## src/rtl/mips_isa_pkg.sv

```systemverilog
// Shared MIPS opcode/funct table and request-op numbering, used by both the
// control decoder and the instruction encoder/loader.
package mips_isa_pkg;

    typedef enum logic [3:0] {
        OP_ADD  = 4'd0,
        OP_SUB  = 4'd1,
        OP_AND  = 4'd2,
        OP_OR   = 4'd3,
        OP_SLT  = 4'd4,
        OP_ADDI = 4'd5,
        OP_ANDI = 4'd6,
        OP_BEQ  = 4'd7,
        OP_BNE  = 4'd8,
        OP_LW   = 4'd9,
        OP_SW   = 4'd10,
        OP_J    = 4'd11
    } op_e;

    localparam logic [5:0] OPC_RTYPE = 6'b000000;
    localparam logic [5:0] OPC_J     = 6'b000010;
    localparam logic [5:0] OPC_BEQ   = 6'b000100;
    localparam logic [5:0] OPC_BNE   = 6'b000101;
    localparam logic [5:0] OPC_ADDI  = 6'b001000;
    localparam logic [5:0] OPC_ANDI  = 6'b001100;
    localparam logic [5:0] OPC_LW    = 6'b100011;
    localparam logic [5:0] OPC_SW    = 6'b101011;

    localparam logic [5:0] FUNCT_ADD = 6'b100000;
    localparam logic [5:0] FUNCT_SUB = 6'b100010;
    localparam logic [5:0] FUNCT_AND = 6'b100100;
    localparam logic [5:0] FUNCT_OR  = 6'b100101;
    localparam logic [5:0] FUNCT_SLT = 6'b101010;

    typedef enum logic [1:0] {
        ST_IDLE  = 2'd0,
        ST_WRITE = 2'd1,
        ST_DONE  = 2'd2
    } state_e;

endpackage

```

## src/rtl/instr_word_encode.sv

```systemverilog
// Combinational encoder: symbolic op + register/immediate fields -> 32-bit
// MIPS instruction word, flagging op codes outside the supported set.
module instr_word_encode
    import mips_isa_pkg::*;
(
    input  logic [3:0]  op_i,
    input  logic [4:0]  rs_i,
    input  logic [4:0]  rt_i,
    input  logic [4:0]  rd_i,
    input  logic [15:0] imm_i,
    input  logic [25:0] target_i,
    output logic [31:0] word_o,
    output logic        illegal_o
);

    always_comb begin
        word_o    = '0;
        illegal_o = 1'b0;
        case (op_i)
            OP_ADD:  word_o = {OPC_RTYPE, rs_i, rt_i, rd_i, 5'b00000, FUNCT_ADD};
            OP_SUB:  word_o = {OPC_RTYPE, rs_i, rt_i, rd_i, 5'b00000, FUNCT_SUB};
            OP_AND:  word_o = {OPC_RTYPE, rs_i, rt_i, rd_i, 5'b00000, FUNCT_AND};
            OP_OR:   word_o = {OPC_RTYPE, rs_i, rt_i, rd_i, 5'b00000, FUNCT_OR};
            OP_SLT:  word_o = {OPC_RTYPE, rs_i, rt_i, rd_i, 5'b00000, FUNCT_SLT};
            OP_ADDI: word_o = {OPC_ADDI, rs_i, rt_i, imm_i};
            OP_ANDI: word_o = {OPC_ANDI, rs_i, rt_i, imm_i};
            OP_BEQ:  word_o = {OPC_BEQ,  rs_i, rt_i, imm_i};
            OP_BNE:  word_o = {OPC_BNE,  rs_i, rt_i, imm_i};
            OP_LW:   word_o = {OPC_LW,   rs_i, rt_i, imm_i};
            OP_SW:   word_o = {OPC_SW,   rs_i, rt_i, imm_i};
            OP_J:    word_o = {OPC_J, target_i};
            default: illegal_o = 1'b1;
        endcase
    end

endmodule

```

## src/rtl/instr_encoder_loader.sv

```systemverilog
// Accepts symbolic instruction requests, encodes them and writes them one by
// one into instruction memory, tracking word count and sticky error flags.
module instr_encoder_loader
    import mips_isa_pkg::*;
#(
    parameter int unsigned ADDR_W    = 8,
    parameter int unsigned BASE_ADDR = 0
) (
    input  logic              clk,
    input  logic              rst,
    input  logic              start,
    input  logic              req_valid,
    output logic              req_ready,
    input  logic [3:0]        req_op,
    input  logic [4:0]        req_rs,
    input  logic [4:0]        req_rt,
    input  logic [4:0]        req_rd,
    input  logic [15:0]       req_imm,
    input  logic [25:0]       req_target,
    input  logic              req_last,
    output logic              imem_we,
    output logic [ADDR_W-1:0] imem_addr,
    output logic [31:0]       imem_wdata,
    input  logic              imem_ack,
    output logic              done,
    output logic              err_illegal,
    output logic              err_wrap,
    output logic [ADDR_W:0]   instr_count
);

    localparam logic [ADDR_W-1:0] BASE      = ADDR_W'(BASE_ADDR);
    localparam logic [ADDR_W:0]   COUNT_MAX = {1'b1, {ADDR_W{1'b0}}};

    state_e              state_q;
    logic                ready_q;
    logic                we_q;
    logic [ADDR_W-1:0]   addr_q;
    logic [ADDR_W-1:0]   addr_d;
    logic [31:0]         wdata_q;
    logic                done_q;
    logic                err_illegal_q;
    logic                err_wrap_q;
    logic [ADDR_W:0]     count_q;
    logic [ADDR_W:0]     count_d;
    logic                last_q;

    logic [31:0]         enc_word;
    logic                enc_illegal;

    instr_word_encode u_encode (
        .op_i      (req_op),
        .rs_i      (req_rs),
        .rt_i      (req_rt),
        .rd_i      (req_rd),
        .imm_i     (req_imm),
        .target_i  (req_target),
        .word_o    (enc_word),
        .illegal_o (enc_illegal)
    );

    // ready_q is only ever set in IDLE; masking with start lets start win
    // the cycle without the source seeing a completed handshake.
    assign req_ready   = ready_q & ~start;
    assign imem_we     = we_q;
    assign imem_addr   = addr_q;
    assign imem_wdata  = wdata_q;
    assign done        = done_q;
    assign err_illegal = err_illegal_q;
    assign err_wrap    = err_wrap_q;
    assign instr_count = count_q;

    always_comb begin
        addr_d  = addr_q + 1'b1;
        count_d = (count_q == COUNT_MAX) ? count_q : count_q + 1'b1;
    end

    always_ff @(posedge clk or posedge rst) begin
        if (rst) begin
            state_q       <= ST_IDLE;
            ready_q       <= 1'b1;
            we_q          <= 1'b0;
            addr_q        <= BASE;
            wdata_q       <= '0;
            done_q        <= 1'b0;
            err_illegal_q <= 1'b0;
            err_wrap_q    <= 1'b0;
            count_q       <= '0;
            last_q        <= 1'b0;
        end else begin
            case (state_q)
                ST_IDLE: begin
                    if (start) begin
                        addr_q        <= BASE;
                        count_q       <= '0;
                        err_illegal_q <= 1'b0;
                        err_wrap_q    <= 1'b0;
                    end else if (req_valid) begin
                        if (enc_illegal) begin
                            err_illegal_q <= 1'b1;
                            if (req_last) begin
                                state_q <= ST_DONE;
                                ready_q <= 1'b0;
                                done_q  <= 1'b1;
                            end
                        end else begin
                            wdata_q <= enc_word;
                            we_q    <= 1'b1;
                            last_q  <= req_last;
                            ready_q <= 1'b0;
                            state_q <= ST_WRITE;
                        end
                    end
                end
                ST_WRITE: begin
                    if (imem_ack) begin
                        we_q    <= 1'b0;
                        addr_q  <= addr_d;
                        count_q <= count_d;
                        if (addr_q == '1) begin
                            err_wrap_q <= 1'b1;
                        end
                        if (last_q) begin
                            state_q <= ST_DONE;
                            done_q  <= 1'b1;
                        end else begin
                            state_q <= ST_IDLE;
                            ready_q <= 1'b1;
                        end
                    end
                end
                ST_DONE: begin
                    done_q  <= 1'b0;
                    ready_q <= 1'b1;
                    state_q <= ST_IDLE;
                end
                default: begin
                    state_q <= ST_IDLE;
                    ready_q <= 1'b1;
                    we_q    <= 1'b0;
                    done_q  <= 1'b0;
                end
            endcase
        end
    end

endmodule

```

## config.mk

```make
export PLATFORM = ihp-sg13g2
export DESIGN_NAME = instr_encoder_loader
export DESIGN_NICKNAME = d
export VERILOG_FILES = /design/src/rtl/mips_isa_pkg.sv /design/src/rtl/instr_word_encode.sv /design/src/rtl/instr_encoder_loader.sv
export SDC_FILE = /design/constraint.sdc
export NUM_CORES = 1
export LEC_CHECK = 0
export BUFFER_PORTS_ARGS = -buffer_cell sg13g2_buf_2
export CORE_MARGIN = 35
export CORE_UTILIZATION = 56
export CTS_BUF_LIST = sg13g2_buf_8
export DETAILED_ROUTE_END_ITERATION = 7
export GPL_ROUTABILITY_DRIVEN = 0
export PLACE_DENSITY = 0.89
export SLEW_MARGIN = 5
export SYNTH_ARGS = -nofsm -noshare
export SYNTH_HDL_FRONTEND = slang
export SYNTH_SLANG_ARGS = --single-unit
```

## constraint.sdc

```tcl
create_clock -name clk -period 2.52 [get_ports clk]
set_input_delay 0.252 -clock clk [delete_from_list [all_inputs] [get_ports clk]]
set_output_delay 0.252 -clock clk [all_outputs]
set_load 0.01 [all_outputs]
```

# After elaboration in Yosys (flattened, before gate mapping)
# Index checks and enable logic that the tools add are counted.
dict set report classes {
  add_sub_neg 2
  n_eq_ne 28
  muxes 41
  bitwise 3
  reduce_logical 14
}
# op count
set op_table {}
lappend op_table {{32-bit one-hot mux with 12 select lines} 1}
lappend op_table {{9-bit 2-to-1 mux} 3}
lappend op_table {{1-bit 2-to-1 mux} 22}
lappend op_table {{2-bit != test (second input constant)} 11}
lappend op_table {{9-bit one-hot mux with 2 select lines} 1}
lappend op_table {{4-bit by 3-bit equality test with 1-bit output (second input constant)} 4}
lappend op_table {{4-bit equality test (second input constant)} 4}
lappend op_table {{8-bit 2-to-1 mux} 2}
lappend op_table {{8-bit one-hot mux with 2 select lines} 1}
lappend op_table {{4-bit AND reduction} 4}
lappend op_table {{2-bit 2-to-1 mux} 6}
lappend op_table {{12-bit OR reduction} 1}
lappend op_table {{5-bit AND reduction} 2}
lappend op_table {{9-bit by 1-bit adder with 9-bit output (second input constant)} 1}
lappend op_table {{9-bit equality test (second input constant)} 1}
lappend op_table {{8-bit by 1-bit adder with 8-bit output (second input constant)} 1}
lappend op_table {{4-bit by 2-bit equality test with 1-bit output (second input constant)} 2}
lappend op_table {{8-bit equality test (second input constant)} 1}
lappend op_table {{1-bit one-hot mux with 2 select lines} 3}
lappend op_table {{3-bit AND reduction} 2}
lappend op_table {{6-bit AND reduction} 1}
lappend op_table {{4-bit by 1-bit equality test with 1-bit output (second input constant)} 1}
lappend op_table {{4-bit zero test} 1}
lappend op_table {{2-bit one-hot mux with 2 select lines} 1}
lappend op_table {{other kinds (9)} 11}
dict set report word_totals {
  reg_bits 57
  inputBits 67
  output_inout_bits 54
  elab_cells 98
}

# Logic depth before layout (Yosys ltp)
# Gate-level depths: netlist of run 1.
dict set report logic_depth {
  depth_word 6
  depth_mapped 7
}

# Modules after synthesis
# From an unflattened synthesis of run 1, not the netlist that was laid out.
dict set report hier_totals {
  cells_unflattened 325
  area_unflattened_um2 5654.7
}
# module n_inst cells_each area_per_inst_um2 seq_area_each_um2
set by_module_without_submodules {}
lappend by_module_without_submodules {instr_encoder_loader 1 204 4566.8 2792.4}
lappend by_module_without_submodules {instr_word_encode 1 121 1087.9 0.0}

# Least setup slack after synthesis of run 1
# No wires, ideal clock.
dict set report synth_timing {
  path_kind {reg2reg}
  from {register count_q[1], in the netlist instr_count[1]}
  to {register count_q[8], in the netlist instr_count[8]}
  arrival_ps 902
  required_ps 2393
  slack_ps 1491
  path_stages_with_launch 6
  path_buffers 1
  synth_period_minus_slack_ps 1029
  path_cell_list {dfrbpq_1 -> and4_1 -> buf_8 -> and4_2 -> nand4_1 -> a22oi_1}
}
dict set report synth_via {
  elab_chain_len 4
  elab_cells_between_ends 7
  classes_between {add/sub: 1; eq/ne: 2; mux: 3; reduce/logical: 1}
}
# element line
set synth_lines {}
lappend synth_lines {{start: declaration} instr_encoder_loader.sv:43} ;# logic [ADDR_W:0] count_q;
lappend synth_lines {{start signal: assignment} instr_encoder_loader.sv:118} ;# count_q <= count_d;
lappend synth_lines {{9-bit by 1-bit adder with 9-bit output} instr_encoder_loader.sv:74} ;# count_d = (count_q == COUNT_MAX) ? count_q : count_q + 1'b1;
lappend synth_lines {{9-bit 2-to-1 mux} instr_encoder_loader.sv:74}
lappend synth_lines {{9-bit 2-to-1 mux} instr_encoder_loader.sv:115} ;# if (imem_ack) begin
lappend synth_lines {{9-bit one-hot mux with 2 select lines} instr_encoder_loader.sv:90} ;# case (state_q)
# Parallel ways exist; a longest one is shown, timed or not. The select of a mux whose other input is x is not followed.
# A chain may end at the register's enable or synchronous reset.

# Final worst setup path of run 1
dict set report layout_timing {
  from {register state_q[0]}
  to {register wdata_q[15], in the netlist imem_wdata[15]}
}
dict set report layout_via {
  elab_chain_len 2
}
# element line
set layout_lines {}
lappend layout_lines {{start: declaration} instr_encoder_loader.sv:34} ;# state_e state_q;
lappend layout_lines {{start signal: assignment} instr_encoder_loader.sv:79} ;# state_q <= ST_IDLE;
lappend layout_lines {{start signal: assignment} instr_encoder_loader.sv:101} ;# state_q <= ST_DONE;
lappend layout_lines {{start signal: assignment} instr_encoder_loader.sv:110} ;# state_q <= ST_WRITE;
lappend layout_lines {{2-bit zero test} instr_encoder_loader.sv:90}
lappend layout_lines {{4-bit AND reduction (no line)} -}
lappend layout_lines {{end signal: assignment} instr_encoder_loader.sv:106} ;# wdata_q <= enc_word;
lappend layout_lines {{end: declaration} instr_encoder_loader.sv:39} ;# logic [31:0] wdata_q;
# Every way passes these cells.

==> results of run 1 <==
[routing by layer]
metal / global-route usage (%) / routed length (um)
Metal5: 0 / 0
Metal3: 10.7 / 6460
Metal2: 17.2 / 7760
Metal4: 0 / 388
[flip-flops by register name, summed over array words and instances, names as in the netlist]
register	cells
done	1
last_q	1
ready_q	1
err_wrap	1
imem_addr	8
err_illegal	1
imem_we	1
imem_wdata	31
state_q	2
instr_count	9
[metrics by stage]
step           total power, mW  hold slack (ns)  util [%]  setup WS (ns)  instances
4_1_cts                   2.41            0.272      71.2           1.11        463
6_report                  2.39            0.281      71.2           1.10        463
2_1_floorplan             1.73            0.271         -           1.08        325
3_3_place_gp              1.93            0.271      68.9           1.13        454
3_5_place_dp              1.95            0.279      68.9           1.02        454
5_1_grt                   2.49            0.277      71.2          0.990        463
[critical path, stage by stage (launching register included)]
cell and delay, ns:
dfrbpq_1 0.22, nor2_2 0.09, nand4_1 0.43, buf_1 0.22, buf_1 0.16, a21oi_1 0.10
a22oi_1 0.06
[area by class of cell]
| cell class | count | area, sq um | area share [%] |
|---|---|---|---|
| Sequential cell | 56 | 2740 | 41.6 |
| Timing Repair Buffer | 151 | 1310 | 19.9 |
| Multi-Input combinational cell | 228 | 2210 | 33.6 |
| Tie cell | 1 | 7.26 | 0.110 |
| Clock buffer | 9 | 212 | 3.22 |
| Inverter | 18 | 103 | 1.57 |
[worst max-delay path by stage]
stage                endpoint        from
2_1_floorplan            done         rst
3_3_place_gp    imem_wdata[8]   req_op[3]
3_5_place_dp   imem_wdata[11]   req_op[2]
4_1_cts        imem_wdata[15]  state_q[1]
5_1_grt        imem_wdata[15]  state_q[0]
6_report       imem_wdata[15]  state_q[0]
[layout by cell type, fill, tap and decap left out, types with 6 or more instances in the layout]
cell type,count
a22oi_1,39
inv_1,17
a21oi_1,17
nand2_1,34
nand4_1,7
nor2_1,26
a21o_1,6
nand3_1,7
mux2_1,6
o21ai_1,43
nand2b_1,9
buf_8,9
dfrbpq_1,56
buf_1,32
buf_2,119
[cells by family (layout without fill, tap and decap cells)]
family	after synthesis	in the layout	share of synthesized area [%]
AO/OA/AOI/OAI	108	108	20.1
XOR/XNOR	3	3	0.805
other	1	1	0.134
AND/OR/NAND/NOR	111	111	18.0
flip-flops	56	56	50.7
multiplexers	6	6	2.01
buffers and inverters	40	178	8.25
[power by group through the flow]
stage	logic (mW)	clock network [mW]	registers, mW
after floorplan	0.211	0	1.52
after global placement	0.435	0	1.50
after detailed placement	0.450	0	1.50
after CTS	0.450	0.466	1.49
after global routing	0.491	0.490	1.51
final	0.441	0.455	1.49
==> metrics.yaml, run 1 <==
routing:
  drcViolationCount: 0
  drt-initial-drc-count: 194
  drt_wl_total_um: 14600
  vias: 2874
  wire_per_inst_um: 31.6
  drtAntennaViolNets: 0
  dr.pass1.iters: 4
  vias_per_cell: 6.21
worst_setup_path:
  cp-start-kind: "flip-flop"
  path_class: "reg -> reg"
  reg2reg_depth: 6
  r2r_slack_ns: 1.10
  endpoint_kind: "flip-flop"
  path_max_fanout: 8
  critPathArrivalTime_ns: 1.46
  reg2reg_to: "imem_wdata[15]"
  r2r_start: "state_q[0]"
  required_ns: 2.56
floorplanning:
  std_cell_rows: 25
  die_area_sq_mm: 0.0283
  coreArea_sq_mm: 0.00925
  io_pins: 121
  tap_cells: 0
  die_h_um: 168
  die_w_um: 168
  start_util_pct: 58.5
clock_tree:
  cts_buffers: 9
  cts_tree: "done"
  cts_setup_buffers: 0
  clk_latency_ns: 0.17
  cts_root_buffer: "buf_8"
  clock-sinks: 56
  clock_path_buffers: 2
  cts.repair.resized: 0
  clk_pin_slew_worst_paths_ns: 0.03
  ctsHoldBuffers: 0
  cts_max_level: 3
flow_run:
  cap_violations: 0
synth:
  ys_seq_area_share_pct: 50.7
  yosys.cell_types.count: 38
  syn_nets: 392
  syn_area_sq_mm: 0.00541
  yosysMostFrequentCell: "dfrbpq_1"
  ys_seq_elements: 56
  netlist_top_cells_count: "56 x dfrbpq_1, 43 x o21ai_1, 39 x a22oi_1, 34 x nand2_1, 26 x nor2_1"
  yosys.area.top_type: "dfrbpq_1"
  synth_warnings: 1
  synth_top_area_share_pct: 50.7
  synth_ff_type: "dfrbpq_1"
  syn_inst: 325
  yosys-top-cells-area: "dfrbpq_1 51%, a22oi_1 7.8%, o21ai_1 7.2%"
  synth.avg_cell_area_sq_um: 16.6
power:
  ir_drop_mv: 2.46
  power.switching_uw: 509
  internal_power_mw: 1.88
  switching_share_pct: 21.3
  power_density_mw_per_mm2: 363
  clkPwrFrac_pct: 19.0
  power.leakage_nw: 209
  combinationalPowerShare_pct: 18.5
  power_frac_seq_pct: 62.5
grt:
  track_usage_pct: 6.82
  grt_antenna_before_repair: 0
  grt_pass1_vias: 2839
  grt_overflow: 0
  grt_max_degree: 9
  grt_pass1_wl_um: 21300
finish:
  nFillCells: 438
  nets: 532
  syn_to_final_growth_pct: 21.8
  n_antenna_cell: 0
  fin_area_sq_mm: 0.00659
  drive_gt1_share_pct: 30.5
timing:
  slew-limit-headroom_pct: 81.0
  fin_skew_ns: 0.00227
  drv_fanout: 0
  rsz0062_at_grt: "false"
  max_freq_mhz: 704
  post-route-period-util_pct: 56.4
  hold_viol: 0
  worst_pin_slew_ns: 0.477
  finalSetupViolCount: 0
  tns_ns: 0
  fin_crit_ns: 1.42
  final-max-slew-violation-count: 0
min_path:
  hp-class: "in -> reg"
  hold_depth: 2
  min_to: "imem_we"
  hp-start: "imem_ack"
placed_design:
  place_area_sq_mm: 0.00638
  io_buffers: 119
  post-dp-hpwl_um: 12500
status:
  status: "finished, final reports clean"
Note: power is estimated with default switching activity, not from simulation.
==> run 2, diff against run 1 <==
--- a/config.mk
+++ b/config.mk
@@ -5,13 +5,14 @@
 export SDC_FILE = /design/constraint.sdc
 export NUM_CORES = 1
 export LEC_CHECK = 0
+export ABC_AREA = 1
 export BUFFER_PORTS_ARGS = -buffer_cell sg13g2_buf_2
 export CORE_MARGIN = 35
-export CORE_UTILIZATION = 56
+export CORE_UTILIZATION = 46
 export CTS_BUF_LIST = sg13g2_buf_8
 export DETAILED_ROUTE_END_ITERATION = 7
 export GPL_ROUTABILITY_DRIVEN = 0
-export PLACE_DENSITY = 0.89
+export PLACE_DENSITY = 0.79
 export SLEW_MARGIN = 5
 export SYNTH_ARGS = -nofsm -noshare
 export SYNTH_HDL_FRONTEND = slang
==> constraint.sdc (replaced) <==
create_clock -name clk -period 1.2 [get_ports clk]
set_input_delay 0.12 -clock clk [delete_from_list [all_inputs] [get_ports clk]]
set_output_delay 0.12 -clock clk [all_outputs]
set_load 0.01 [all_outputs]
==> run 2 against run 1 <==
  * Clock-buffer cell count unchanged
  * Global-route usage decreased by 0.92 points
  * Clock power increased by 110%
  * Register-to-register slack got worse by 0.99 ns
==> metrics.yaml, run 2 <==
worst_setup_path:
  reg2reg_depth: 9
  critPathArrivalTime_ns: 1.14
  worst-path-buf-inv: 2
  path_max_fanout: 6
  endpoint_kind: "flip-flop"
  slowest_stage: "dfrbpq_1"
  path_delay_family: "simple AND/OR/NAND/NOR gates"
  reg2reg_to: "instr_count[3]"
  critical_path.most_common_cell: "nor2_2"
  path_class: "reg -> reg"
  worst-path-stages: 9
  path_cells: "inv_1, nand2_2, nor2_2, nor2_2, inv_4, nand2_2, nor2_2, nand3_1, o21ai_1"
  critPathMaxStageDelay_ns: 0.20
  cp-start-kind: "flip-flop"
  required_ns: 1.24
  r2r_start: "state_q[1]"
  critPathLaunch: "state_q[1]"
  r2r_slack_ns: 0.11
  crit_end: "instr_count[3]"
synth:
  yosys.area_share.simple_pct: 21.3
  synth.avg_cell_area_sq_um: 15.3
  ys_seq_area_share_pct: 54.8
  muxShareOfSynthArea_pct: 0
  syn_area_sq_mm: 0.00501
  synth_compound_area_share_pct: 17.2
  synth_top_area_share_pct: 54.8
  ys_seq_elements: 56
  synth_warnings: 1
  yosys.area.top_type: "dfrbpq_1"
  syn_nets: 394
  netlist_top_cells_count: "56 x dfrbpq_1, 42 x inv_1, 37 x a21oi_1, 37 x nor2_1, 31 x nand2_1"
  synth_ff_type: "dfrbpq_1"
  syn_inst: 327
  yosys.cell_types.count: 25
  synthXorXnorAreaFrac_pct: 0
  synth_comb_area_leader: "simple AND/OR/NAND/NOR gates"
  yosysMostFrequentCell: "dfrbpq_1"
  yosys-top-cells-area: "dfrbpq_1 55%, a21oi_1 6.7%, a22oi_1 5.4%"
timing:
  fin_crit_ns: 1.09
  finalSetupViolCount: 0
  worst_pin_slew_ns: 0.297
  hold_viol: 0
  fin_ws_ns: 0.106
  tns_ns: 0
  rsz0062_at_grt: "false"
  max_freq_mhz: 914
  fin_skew_ns: 0.00300
  drv_fanout: 0
  final-max-slew-violation-count: 0
  slew-limit-headroom_pct: 88.1
  post-route-period-util_pct: 91.1
finish:
  drive_gt1_share_pct: 31.5
  nets: 558
  syn_to_final_growth_pct: 31.3
  layout_common_cells: "128 x buf_2, 56 x dfrbpq_1, 41 x inv_1"
  largest_reg_flops: 31
  layout_commonest_cell: "buf_2"
  final_cells: 489
  n_antenna_cell: 0
  nFillCells: 563
  final_util_pct: 64.2
routing:
  vias_per_cell: 5.67
  drt_wl_total_um: 13800
  vias: 2774
  wire_per_inst_um: 28.3
  drt-initial-drc-count: 149
  drcViolationCount: 0
  drtAntennaViolNets: 0
  dr.pass1.iters: 4
placed_design:
  post-dp-hpwl_um: 11900
  post-place-ws_ns: 0.0765
  dp.cells: 473
  io_buffers: 119
min_path:
  hold_depth: 2
  hp-class: "in -> reg"
flow_run:
  cap_violations: 0
clock_tree:
  cts_tree: "done"
  ctsHoldBuffers: 0
  clk_pin_slew_worst_paths_ns: 0.03
  clock_path_buffers: 2
  clock-sinks: 56
  cts_root_buffer: "buf_8"
  cts_max_level: 3
  cts.repair.resized: 0
  cts_setup_buffers: 0
  clk_latency_ns: 0.17
  cts_buffers: 9
grt:
  grt_pass1_wl_um: 19600
  track_usage_pct: 5.91
  grt_max_degree: 9
  grt_overflow: 0
  grt_antenna_before_repair: 0
  grt_pass1_vias: 2857
power:
  clkPwrFrac_pct: 16.7
  internal_power_mw: 4.41
  power.leakage_nw: 261
  ir_drop_mv: 8.67
  switching_share_pct: 23.7
  power_density_mw_per_mm2: 879
  power_frac_seq_pct: 60.1
  combinationalPowerShare_pct: 23.2
  power.switching_mw: 1.37
  finalPower_mw: 5.78
floorplanning:
  start_util_pct: 48.9
  coreArea_sq_mm: 0.0102
  die_w_um: 174
  tap_cells: 0
  die_h_um: 174
  die_area_sq_mm: 0.0304
  io_pins: 121
  std_cell_rows: 26
status:
  status: "finished, final reports clean"
==> run 2: cells by family after synthesis <==
group,Yosys count
other,1
AND/OR/NAND/NOR,127
buffers and inverters,55
flip-flops,56
AO/OA/AOI/OAI,88
==> run 2: worst min-delay path by stage <==
stage | startpoint | to | slack [ns]
after floorplan | start | err_illegal | 0.20
after global placement | state_q[1] | done | 0.28
after detailed placement | state_q[1] | done | 0.28
after CTS | imem_ack | state_q[0] | 0.1
after global routing | imem_ack | state_q[0] | 0.1
final | imem_ack | state_q[0] | 0.10
==> run 2: routing by layer <==
layer | global-route usage (%) | wire length, um | share of wire (%) | vias up
Metal5 | 0 | 42 | 0.30 | -
Metal4 | 0 | 400 | 2.9 | 2
Metal3 | 10.4 | 6650 | 48 | 52
Metal1 | - | - | - | 1467
Metal2 | 13.5 | 6740 | 49 | 1253
==> run 2: final cells by class <==
class                      count  area, sq um  share of cell area, %
inverter                      46          263                   4.00
tie                            1         7.26                  0.110
multi-input combinational    215         1930                   29.3
sequential                    56         2740                   41.7
timing repair buffer         162         1420                   21.6
clock buffer                   9          212                   3.23
==> run 2: power by group through the flow <==
stage | sequential [mW] | clock (mW) | combinational [mW]
2_1_floorplan | 3.57 | 0 | 0.518
3_3_place_gp | 3.49 | 0 | 1.33
3_5_place_dp | 3.49 | 0 | 1.36
4_1_cts | 3.48 | 0.987 | 1.36
5_1_grt | 3.52 | 1.05 | 1.50
6_report | 3.47 | 0.963 | 1.34
==> run 2: stage by stage <==
step	hold slack [ns]	area [sq um]
after detailed placement	0.280	6310
after floorplan	0.201	5010
final	0.103	6580
after global routing	0.0960	6580
after CTS	0.0987	6520
after global placement	0.277	6310
==> run 3, diff against run 2 <==
--- a/config.mk
+++ b/config.mk
@@ -5,14 +5,14 @@
 export SDC_FILE = /design/constraint.sdc
 export NUM_CORES = 1
 export LEC_CHECK = 0
-export ABC_AREA = 1
 export BUFFER_PORTS_ARGS = -buffer_cell sg13g2_buf_2
 export CORE_MARGIN = 35
-export CORE_UTILIZATION = 46
+export CORE_UTILIZATION = 56
 export CTS_BUF_LIST = sg13g2_buf_8
 export DETAILED_ROUTE_END_ITERATION = 7
 export GPL_ROUTABILITY_DRIVEN = 0
-export PLACE_DENSITY = 0.79
+export PLACE_DENSITY = 0.89
+export RECOVER_POWER = 25
 export SLEW_MARGIN = 5
 export SYNTH_ARGS = -nofsm -noshare
 export SYNTH_HDL_FRONTEND = slang
==> constraint.sdc (replaced) <==
create_clock -name clk -period 1.3 [get_ports clk]
set_input_delay 0.13 -clock clk [delete_from_list [all_inputs] [get_ports clk]]
set_output_delay 0.13 -clock clk [all_outputs]
set_load 0.01 [all_outputs]
==> run 3 against run 2 <==
  * Register-to-register slack hardly changed
  * Final cell count shrank 3.9%
  * Total power decreased by 20%
  * Via count is 7.4% higher
  * Critical path depth fell by 2
  * Sequential share of layout area is 0.59 points lower
  * Fmax is 8.9% lower
  * Cell area increased by 1.4%
  * Critical path type unchanged
  * Critical endpoint is now imem_wdata[21]
  * Largest cell class unchanged
  * Largest power group unchanged
==> metrics.yaml, run 3 (same netlist as run 1, synthesis figures left out) <==
power:
  finalPower_mw: 4.63
  ir_drop_mv: 12.4
  power.leakage_nw: 202
  power_density_mw_per_mm2: 694
min_path:
  hold_depth: 2
  hp-class: "in -> reg"
worst_setup_path:
  path_max_fanout: 8
  endpoint_kind: "flip-flop"
  critical_path.most_common_cell: "buf_1"
  slowest_stage: "dfrbpq_1"
  required_ns: 1.35
  critPathMaxStageDelay_ns: 0.24
  reg2reg_depth: 7
  path_cells: "nor2_2, nand4_1, buf_4, buf_1, buf_1, nand2_1, o21ai_1"
  path_class: "reg -> reg"
  cp-start-kind: "flip-flop"
  critPathArrivalTime_ns: 1.25
finish:
  nets: 539
  final_cells: 470
  fin_area_sq_mm: 0.00667
  largest_reg_flops: 31
  layout_commonest_cell: "buf_2"
  n_antenna_cell: 0
  syn_to_final_growth_pct: 23.3
  layout_common_cells: "112 x buf_2, 56 x dfrbpq_1, 43 x o21ai_1, 43 x buf_1, 39 x a22oi_1"
  final_util_pct: 72.1
  drive_gt1_share_pct: 29.1
routing:
  vias: 2979
  drt_wl_total_um: 14500
  wl_metal2_um: 7490
  dr.pass1.iters: 4
  drcViolationCount: 0
  wl_metal4_um: 659
  drt-initial-drc-count: 196
  vias_per_cell: 6.34
  drtAntennaViolNets: 0
  dr_wl_metal3_um: 6350
  wire_per_inst_um: 30.8
placed_design:
  post-dp-hpwl_um: 12100
  io_buffers: 119
  dp.cells: 461
  place_area_sq_mm: 0.00648
timing:
  tns_ns: 0
  max_freq_mhz: 833
  post-route-period-util_pct: 92.4
  rsz0062_at_grt: "false"
  worst_pin_slew_ns: 0.313
  fin_skew_ns: 0.00259
  finalSetupViolCount: 0
  final-max-slew-violation-count: 0
  fin_crit_ns: 1.20
  drv_fanout: 0
  slew-limit-headroom_pct: 87.5
  hold_viol: 0
grt:
  grt_max_degree: 9
  grt_overflow: 0
  grt_pass1_vias: 2921
  track_usage_pct: 6.72
  grt_antenna_before_repair: 0
  grt_pass1_wl_um: 21000
flow_run:
  cap_violations: 0
clock_tree:
  cts_root_buffer: "buf_8"
  cts_tree: "done"
  clock-sinks: 56
  cts_max_level: 3
  cts_setup_buffers: 0
  clock_path_buffers: 2
  clk_latency_ns: 0.17
  cts.repair.resized: 0
  cts_buffers: 9
  clk_pin_slew_worst_paths_ns: 0.03
  ctsHoldBuffers: 0
floorplanning:
  die_area_sq_mm: 0.0283
  io_pins: 121
  std_cell_rows: 25
  coreArea_sq_mm: 0.00925
  tap_cells: 0
  die_h_um: 168
  start_util_pct: 58.5
  die_w_um: 168
status:
  status: "finished, final reports clean"
run 3: layer usage:
metal,vias up,global-route usage (%),share of wire (%)
Metal4,0,0.232,4.5
Metal2,1372,17.1,52
Metal1,1489,-,-
Metal5,-,0,0
Metal3,118,10.3,44
run 3: layout make-up:
class                      instances  area, sq um
sequential                        56         2740
fill                             446         2580
multi-input combinational        228         2210
timing repair buffer             158         1390
clock buffer                       9          212
inverter                          18          103
tie                                1         7.26
run 3: power breakdown:
group          internal [mW]  switching [mW]
Clock                  0.509           0.380
Sequential              2.76           0.132
Combinational          0.376           0.477
run 3: final timing paths:
| kind | startpoint | slack [ns] | end |
|---|---|---|---|
| max | state_q[0] | 0.1 | imem_wdata[21] |
| min | imem_ack | 0.15 | state_q[0] |
| max reg2reg | state_q[0] | 0.1 | imem_wdata[21] |
| min reg2reg | imem_wdata[27] | 0.28 | imem_wdata[27] |
| max in group asynchronous | rst | 0.58 | imem_wdata[21] |
| min in group asynchronous | rst | 0.21 | imem_wdata[14] |
run 3: worst max-delay path, delay by kind of cell (launching register included):
kind	cells	cell delay, ns
flip-flops	1	0.24
buffers and inverters	3	0.40
AND/OR/NAND/NOR	3	0.39
AO/OA/AOI/OAI	1	0.05
run 3: through the flow:
step                worst slack, ns  hold WS (ns)
global placement              0.180         0.272
finish                       0.0992         0.150
global route                 0.0158         0.141
CTS                           0.119         0.141
detailed placement           0.0987         0.276
floorplan                     0.271         0.253
